File: src/rtl/hazard_ctrl.sv
// Pipeline sequencing controller: load-use, redirect and dmem-wait hazards,
// a wait-timeout watchdog, and stall/flush performance counters.
module hazard_ctrl #(
  parameter int unsigned REG_ADDR_W = 5,
  parameter int unsigned MAX_WAIT   = 16,
  parameter int unsigned CNT_W      = 32
) (
  input  logic                  clk,
  input  logic                  rst,
  input  logic [REG_ADDR_W-1:0] rs1_ID,
  input  logic [REG_ADDR_W-1:0] rs2_ID,
  input  logic                  use_rs1_ID,
  input  logic                  use_rs2_ID,
  input  logic [REG_ADDR_W-1:0] rd_EX,
  input  logic                  MemRead_EX,
  input  logic                  RegWrite_EX,
  input  logic                  branch_taken_EX,
  input  logic                  Jump_EX,
  input  logic                  dmem_req_MEM,
  input  logic                  dmem_ready_MEM,
  output logic                  pc_we,
  output logic                  pc_redirect,
  output logic                  if_id_we,
  output logic                  if_id_flush,
  output logic                  id_ex_we,
  output logic                  id_ex_flush,
  output logic                  ex_mem_we,
  output logic                  mem_wb_flush,
  output logic                  mem_timeout,
  output logic [CNT_W-1:0]      stall_cnt,
  output logic [CNT_W-1:0]      flush_cnt
);

  localparam int unsigned WAIT_W = 8;

  typedef enum logic [1:0] {
    RUN      = 2'd0,
    MEM_WAIT = 2'd1,
    HALT     = 2'd2
  } state_e;

  state_e             state_q, state_d;
  logic [WAIT_W-1:0]  wait_cnt_q, wait_cnt_d;
  logic               mem_timeout_q, mem_timeout_d;
  logic [CNT_W-1:0]   stall_cnt_q, flush_cnt_q;

  logic mem_busy;
  logic redirect;
  logic load_use;

  assign mem_busy = dmem_req_MEM && !dmem_ready_MEM && (state_q != HALT);
  assign redirect = branch_taken_EX || Jump_EX;
  assign load_use = MemRead_EX && RegWrite_EX && (rd_EX != '0) &&
                    ((use_rs1_ID && (rs1_ID == rd_EX)) ||
                     (use_rs2_ID && (rs2_ID == rd_EX)));

  // State register, watchdog and sticky timeout flag
  always_ff @(posedge clk or posedge rst) begin
    if (rst) begin
      state_q       <= RUN;
      wait_cnt_q    <= '0;
      mem_timeout_q <= 1'b0;
    end else begin
      state_q       <= state_d;
      wait_cnt_q    <= wait_cnt_d;
      mem_timeout_q <= mem_timeout_d;
    end
  end

  // Next-state logic
  always_comb begin
    state_d       = state_q;
    wait_cnt_d    = wait_cnt_q;
    mem_timeout_d = mem_timeout_q;
    unique case (state_q)
      RUN: begin
        if (dmem_req_MEM && !dmem_ready_MEM) begin
          state_d    = MEM_WAIT;
          wait_cnt_d = WAIT_W'(1);
        end
      end
      MEM_WAIT: begin
        if (dmem_ready_MEM) begin
          state_d    = RUN;
          wait_cnt_d = '0;
        end else if (wait_cnt_q < WAIT_W'(MAX_WAIT)) begin
          wait_cnt_d = wait_cnt_q + WAIT_W'(1);
        end else begin
          state_d       = HALT;
          mem_timeout_d = 1'b1;
        end
      end
      HALT:    state_d = HALT;
      default: state_d = RUN;
    endcase
  end

  // Pipeline control outputs, highest priority first
  always_comb begin
    pc_we        = 1'b1;
    pc_redirect  = 1'b0;
    if_id_we     = 1'b1;
    if_id_flush  = 1'b0;
    id_ex_we     = 1'b1;
    id_ex_flush  = 1'b0;
    ex_mem_we    = 1'b1;
    mem_wb_flush = 1'b0;
    if (rst) begin
      pc_we     = 1'b0;
      if_id_we  = 1'b0;
      id_ex_we  = 1'b0;
      ex_mem_we = 1'b0;
    end else if (mem_busy || (state_q == HALT)) begin
      pc_we        = 1'b0;
      if_id_we     = 1'b0;
      id_ex_we     = 1'b0;
      ex_mem_we    = 1'b0;
      mem_wb_flush = 1'b1;
    end else if (redirect) begin
      pc_redirect = 1'b1;
      if_id_flush = 1'b1;
      id_ex_flush = 1'b1;
    end else if (load_use) begin
      pc_we       = 1'b0;
      if_id_we    = 1'b0;
      id_ex_flush = 1'b1;
    end
  end

  // Saturating performance counters
  always_ff @(posedge clk or posedge rst) begin
    if (rst) begin
      stall_cnt_q <= '0;
      flush_cnt_q <= '0;
    end else begin
      if (!pc_we && (stall_cnt_q != '1))
        stall_cnt_q <= stall_cnt_q + CNT_W'(1);
      if (pc_redirect && (flush_cnt_q != '1))
        flush_cnt_q <= flush_cnt_q + CNT_W'(1);
    end
  end

  assign mem_timeout = mem_timeout_q;
  assign stall_cnt   = stall_cnt_q;
  assign flush_cnt   = flush_cnt_q;

endmodule

File: config.mk
export PLATFORM = asap7
export DESIGN_NAME = hazard_ctrl
export DESIGN_NICKNAME = d
export VERILOG_FILES = /design/src/rtl/hazard_ctrl.sv
export SDC_FILE = /design/constraint.sdc
export NUM_CORES = 1
export LEC_CHECK = 0
export ABC_AREA = 1
export ABC_CLOCK_PERIOD_IN_PS = 500
export BUFFER_PORTS_ARGS = -buffer_cell BUFx3_ASAP7_75t_R
export CAP_MARGIN = 20
export CELL_PAD_IN_SITES_DETAIL_PLACEMENT = 0
export CELL_PAD_IN_SITES_GLOBAL_PLACEMENT = 2
export CORE_MARGIN = 1.5
export CORE_UTILIZATION = 42
export CORNER = BC
export DETAILED_ROUTE_END_ITERATION = 8
export GPL_TIMING_DRIVEN = 0
export PLACE_DENSITY = 0.91
export SYNTH_ARGS = -nofsm -noshare
export SYNTH_HDL_FRONTEND = slang
export SYNTH_SLANG_ARGS = --single-unit
export TNS_END_PERCENT = 5
File: constraint.sdc
# times in ps, capacitances in fF
create_clock -name clk -period 500 [get_ports clk]
set_input_delay 75 -clock clk [delete_from_list [all_inputs] [get_ports clk]]
set_output_delay 75 -clock clk [all_outputs]
set_load 2 [all_outputs]
==> summary.md, run 1 <==
| Metric | Value |
|---|---|
| Slowest-stage cell, CP | DFFASRHQNx1 |
| Worst R2R End | flush_cnt[15] |
| Router iterations before antenna repair | 4 |
| Comb power frac | 0.466 |
| CP Data Arrival Time | 277 ps |
| Residual DRC count | 0 |
| Most frequent cells in the layout | BUFx3 (102), INVx1 (84), NOR2x1 (83) |
| Synthesized netlist cell count | 613 |
| Switching share of power | 0.410 |
| Tcrit/Tclk final | 0.703 |
| MaxCap Viol Count | 0 |
| I/O pins | 98 |
| Root Driver | BUFx4 |
| Fmax | 2840 MHz |
| Clk buf depth | 2 |
| M3 wire length | 854 µm |
| GRT Residual Overflow | 0 |
| Critical path required time | 425 ps |
| Diodes inserted | 0 |
| Worst setup EP type | primary output |
| CTS tree | done |
| Skew-Pair Late Insertion Delay | 49 ps |
| Reg clk slew, reported paths | 19 ps |
| # H-tree levels | 3 |
| First-pass GRT wire length | 2800 µm |
| WP buf/inv | 5 |
| Die Area | 295 µm² |
| Nets | 821 |
| Die height | 17.2 µm |
| TritonCTS Buffers | 9 |
| Internal | 513 µW |
| Final Hold Viols | 0 |
| Slew HR | 0.762 |
| R2R Setup Slk | 237 ps |
| Syn. warnings | 1 |
| FP Rows | 52 |
| Post-Place Worst Slack | 150 ps |
| Area grow syn2layout | 20.2% |
| Utilization after layout | 0.512 |
| Worst-path fanout max | 11 |
| Die extent in x | 17.2 µm |
| Worst-Margin Slew | 76.1 ps |
| Post-Syn Area per Cell | 0.138 µm² |
| Peak supply drop | 2.17 mV |
| Via density | 6.30 |
| Sw power | 356 µW |
| Slew Viols, Final | 0 |
| Post-Route Skew | 3.72 ps |
| Synth Cell Area | 84.6 µm² |
| FF-to-FF Start | flush_cnt[1] |
| Fin crit period | 352 ps |
| Sum Neg Setup Slack | 0 ps |
| CTS Hold Bufs | 0 |
| Post-DP Area | 99.6 µm² |
| Postcts setup bufs | 0 |
| Core region area | 199 µm² |
| RSZ-0062 raised after global routing | false |
| Endpoints failing setup | 0 |
| Leakage | 0.0558 µW |
| DR WL M4 | 121 µm |
| Worst hold slack | 35.0 ps |
| Drt wl/cell | 1.89 µm |
| Outcome | completed |
| Via count | 5,705 |
| Worst R2R Path Depth | 8 |
| Register area share after synthesis | 0.336 |
| Clock Power Share | 0.207 |
| Setup ws final | 148 ps |
| Violation count after the first detailed-routing iteration | 113 |
| Distinct cells, synth | 36 |
| CP dominant cell by count | BUFx2 |
| Sequential share of power | 0.327 |
| Startpoint class of the critical path | flip-flop |
| Worst hold path type | in2async |
| Initial core utilization | 0.426 |
| Tot GR Track Use | 0.0720 |
| Routability cong. | 0.555 |
| WS Path Type | reg2out |
| Vias in the first global route | 5,501 |
| # resized after CTS | 0 |
| CP Cell Sequence | NAND2x2 -> AND3x2 -> BUFx6f -> INVx1 -> AOI21x1 -> BUFx2 -> BUFx2 -> BUFx3 |
| Yosys reg bits | 75 |
| Clock sinks | 75 |
| DRT Wirelength | 1710 µm |
| Final Cell Area | 102 µm² |
| IO Port Bufs | 97 |
| Post-DP HPWL | 1370 µm |
| Fraction of layout cells with a size suffix above 1 | 0.310 |
| CP max stage delay | 58 ps |
| Power Density | 8560 nW/µm² |
| Wl on M2 | 688 µm |
| Pin count of the biggest net entering global routing | 50 |
| Commonest non-fill, non-tap cell in the layout | BUFx3 |
| Critical path's top delay family | buffers and inverters |
| Post-route ant nets | 0 |
==> cells in the mapped netlist, drive strengths merged <==
cell type	n	share of area
NOR2	106	0.13
INV	104	0.060
DFFASRHQN	75	0.34
NAND2	62	0.068
XOR2	49	0.093
OAI21	41	0.057
AOI21	39	0.054
NOR3	38	0.074
AND3	21	0.022
BUF	17	0.028
NAND3	16	0.032
AND2	11	0.011
AO21	10	0.011
OR4	7	0.0084
AND4	6	0.0074
OA21	5	0.0060
OA211	2	0.0028
AO32	1	0.0014
AOI22	1	0.0017
OAI22	1	0.0017
TIEHI	1	0.00052
==> worst reg2reg max path, stage by stage (launching register included) <==
cell and delay, ps:
DFFASRHQNx1 55, NOR2x1 25, NAND3x1 28, NOR2x2 21
INVx1 18, NOR3x1 28, INVx2 33, NAND2x1 15
XOR2x2 26
==> sequential cells by signal, indices dropped and copies added (netlist names) <==
name         cells
stall_cnt       32
state_q          2
wait_cnt_q       8
mem_timeout      1
flush_cnt       32
==> cell type report <==
cell class                 instances  area, µm²
multi-input combinational        416       48.7
tap                              104       3.03
tie                               75       3.28
timing repair buffer              98       8.81
clock buffer                      14       1.85
inverter                         104       5.06
buffer                            17       2.35
clock inverter                     2      0.175
sequential                        75       28.4
fill                            1084       97.0
==> power groups by stage <==
stage          Clock, µW  Combinational (µW)  Sequential [µW]
5_1_grt              189                 424              288
3_5_place_dp           0                 409              290
6_report             180                 405              285
2_1_floorplan          0                 314              284
3_3_place_gp           0                 403              289
4_1_cts              182                 410              285
==> logic make-up (layout without fill, tap and decap cells) <==
kind of cell | count (synthesis) | in the layout | synth area share
AND/OR/NAND/NOR | 267 | 267 | 0.348
buffers and inverters | 121 | 235 | 0.0876
AO/OA/AOI/OAI | 100 | 100 | 0.134
flip-flops | 75 | 75 | 0.336
XOR/XNOR | 49 | 49 | 0.0934
other | 1 | 75 | 0.000517
==> routing by layer <==
layer	GRT usage	vias to the layer above	share of wire
M1	-	2212	-
M2	0.160	3190	0.40
M3	0.145	237	0.50
M4	0.0234	66	0.071
M5	0.0220	0	0.029
M6	0	0	0
M7	0	-	0
==> through the flow <==
step | instances | power (µW)
3_3_place_gp | 888 | 692
2_1_floorplan | 687 | 597
5_1_grt | 905 | 901
4_1_cts | 905 | 877
3_5_place_dp | 889 | 699
6_report | 905 | 870
==> worst max-delay path by stage <==
stage                     from  endpoint  slack [ps]  depth (start not counted)
floorplan                  rst     pc_we         156                          7
global placement           rst     pc_we         105                          9
detailed placement         rst     pc_we         150                          9
CTS                 state_q[0]     pc_we         146                          8
global route        state_q[0]     pc_we         137                          8
finish              state_q[0]     pc_we         148                          8
Power figures use the tool's default switching activity.
==> inputs of run 2 (changes only) <==
--- a/config.mk
+++ b/config.mk
@@ -6,17 +6,17 @@
 export NUM_CORES = 1
 export LEC_CHECK = 0
 export ABC_AREA = 1
-export ABC_CLOCK_PERIOD_IN_PS = 500
+export ABC_CLOCK_PERIOD_IN_PS = 350
 export BUFFER_PORTS_ARGS = -buffer_cell BUFx3_ASAP7_75t_R
 export CAP_MARGIN = 20
 export CELL_PAD_IN_SITES_DETAIL_PLACEMENT = 0
 export CELL_PAD_IN_SITES_GLOBAL_PLACEMENT = 2
 export CORE_MARGIN = 1.5
-export CORE_UTILIZATION = 42
+export CORE_UTILIZATION = 39
 export CORNER = BC
 export DETAILED_ROUTE_END_ITERATION = 8
 export GPL_TIMING_DRIVEN = 0
-export PLACE_DENSITY = 0.91
+export PLACE_DENSITY = 0.86
 export SYNTH_ARGS = -nofsm -noshare
 export SYNTH_HDL_FRONTEND = slang
 export SYNTH_SLANG_ARGS = --single-unit
==> constraint.sdc (replaced) <==
# times in ps, capacitances in fF
create_clock -name clk -period 350 [get_ports clk]
set_input_delay 52.5 -clock clk [delete_from_list [all_inputs] [get_ports clk]]
set_output_delay 52.5 -clock clk [all_outputs]
set_load 2 [all_outputs]
==> run 2 against run 1 <==
  * Wire length increased by 2.4%
  * Non-clock buffer count unchanged
  * Sequential cell count unchanged
==> summary.md, run 2 (synthesis gave the netlist of run 1 again) <==
| Metric | Value |
|---|---|
| Fin crit period | 331 ps |
| Area grow syn2layout | 20.0% |
| Worst R2R Path Depth | 9 (+1) |
| Nets | 821 (unchanged) |
| IO Port Bufs | 97 (unchanged) |
| # resized after CTS | 0 (unchanged) |
| Vias in the first global route | 5,572 (+1.3%) |
| Cell total after placement | 893 (+0.45%) |
| Diodes inserted | 0 (unchanged) |
| FF-to-FF Start | stall_cnt[0] |
| DR WL M4 | 119 µm (-1.7%) |
| Slew HR | 0.749 (-0.0128) |
| Utilization after layout | 0.474 (-0.0378) |
| Worst hold path type | in2async |
| Clk buf depth | 2 (unchanged) |
| Power Density | 11,900 nW/µm² (+40%) |
| Pin count of the biggest net entering global routing | 55 (+10%) |
| Post-Route Skew | 4.87 ps (+1.15 ps) |
| Critical path required time | 298 ps (-128 ps) |
| Clock sinks | 75 (unchanged) |
| Startpoint class of the critical path | flip-flop |
| Core region area | 214 µm² (+7.8%) |
| Layout Cells excl Fill | 909 (+0.44%) |
| First-pass GRT wire length | 2840 µm (+1.4%) |
| CTS tree | done |
| Worst setup EP type | primary output |
| CTS Hold Bufs | 0 (unchanged) |
| Skew-Pair Late Insertion Delay | 50 ps (about the same) |
| Router iterations before antenna repair | 2 (-2) |
| Postcts setup bufs | 0 (unchanged) |
| Via density | 6.26 (-0.74%) |
| Drt wl/cell | 1.93 µm (+1.9%) |
| Most frequent cells in the layout | BUFx3 (102), INVx1 (84), NOR2x1 (83) |
| Fraction of layout cells with a size suffix above 1 | 0.310 (unchanged) |
| Wl on M2 | 740 µm (+7.6%) |
| Tcrit/Tclk final | 0.945 |
| Peak supply drop | 2.89 mV (+34%) |
| Layout filler cell count | 1,153 (+6.4%) |
| Die height | 17.7 µm (+3.1%) |
| Worst-Margin Slew | 80.2 ps (+4.09 ps) |
| I/O pins | 98 (unchanged) |
| Endpoints failing setup | 0 (unchanged) |
| Commonest non-fill, non-tap cell in the layout | BUFx3 |
| Fmax | 3020 MHz |
| Root Driver | BUFx4 |
| Die extent in x | 17.7 µm (+3.1%) |
| Residual DRC count | 0 (unchanged) |
| Slew Viols, Final | 0 (unchanged) |
| Routability cong. | 0.568 (+2.4%) |
| DRT Wirelength | 1760 µm (+2.4%) |
| GRT Residual Overflow | 0 (unchanged) |
| R2R Setup Slk | 91 ps (-146 ps) |
| FP Rows | 54 (+3.8%) |
| Post-DP HPWL | 1410 µm (+2.9%) |
| M3 wire length | 856 µm (+0.23%) |
| Final Hold Viols | 0 (unchanged) |
| Sum Neg Setup Slack | 0 ps (unchanged) |
| Via count | 5,688 (-0.30%) |
| Tot GR Track Use | 0.0682 (-0.00382) |
| Outcome | completed |
| Worst-path fanout max | 11 (unchanged) |
| CP Data Arrival Time | 278 ps (+2 ps) |
| # H-tree levels | 3 (unchanged) |
| Post-route ant nets | 0 (unchanged) |
| Die Area | 314 µm² (+6.3%) |
| RSZ-0062 raised after global routing | false |
| MaxCap Viol Count | 0 (unchanged) |
| Leakage | 0.0555 µW (-0.50%) |
| WS Path Type | reg2out |
| Worst R2R End | stall_cnt[5] |
| Reg clk slew, reported paths | 19 ps (about the same) |
| Initial core utilization | 0.395 (-0.0308) |
| Violation count after the first detailed-routing iteration | 84 (-26%) |
| TritonCTS Buffers | 9 (unchanged) |
==> run 2: worst max-delay path by stage <==
| stage | start | end | depth (start not counted) |
|---|---|---|---|
| after floorplan | rst | pc_we | 7 |
| after global placement | rst | pc_we | 9 |
| after detailed placement | rst | pc_we | 9 |
| after CTS | state_q[1] | pc_we | 9 |
| after global routing | state_q[1] | pc_we | 9 |
| final | state_q[1] | pc_we | 9 |
==> run 2: area by class of cell <==
cell class	count	area (µm²)	share of cell area
inverters	104	5.06	0.0498
clock inverters	5	0.423	0.00417
plain buffers	17	2.35	0.0231
multi-input cells	416	48.7	0.480
repair buffers	98	8.81	0.0868
clock buffers	11	1.33	0.0131
flip-flops and latches	75	28.4	0.280
tie cells	75	3.28	0.0323
well taps	108	3.15	0.0310
==> run 2: power by group <==
group	internal (µW)	switching, µW
combinational	270	308
clock	102	127
sequential	328	77.5
total	700	512
==> run 2: worst max-delay path, cell delays in order (launching register included) <==
cell         delay, ps
DFFASRHQNx1         56
INVx4               10
NAND2x2              9
AND3x2              23
BUFx6f              15
INVx1               10
AOI21x1             27
BUFx2               39
BUFx2               21
BUFx3               13
==> run 2: per-layer routing <==
layer  track usage  share of wire  vias up
M6               0              0        0
M3           0.135           0.49      226
M7               0              0        -
M5          0.0145          0.022        0
M1               -              -     2211
M2           0.158           0.42     3193
M4          0.0245          0.068       58
==> run 2: per-stage QoR <==
| step | instance area [µm²] | hold WS (ps) | worst slack (ps) | power [µW] |
|---|---|---|---|---|
| after global routing | 102 | 10.1 | 7.14 | 1260 |
| after detailed placement | 99.8 | 37.7 | 49.1 | 996 |
| after CTS | 102 | 11.8 | 17.4 | 1220 |
| final | 102 | 11.2 | 19.2 | 1210 |
| after floorplan | 87.8 | 35.9 | 51.3 | 853 |
| after global placement | 99.4 | 37.6 | -1.61 | 989 |
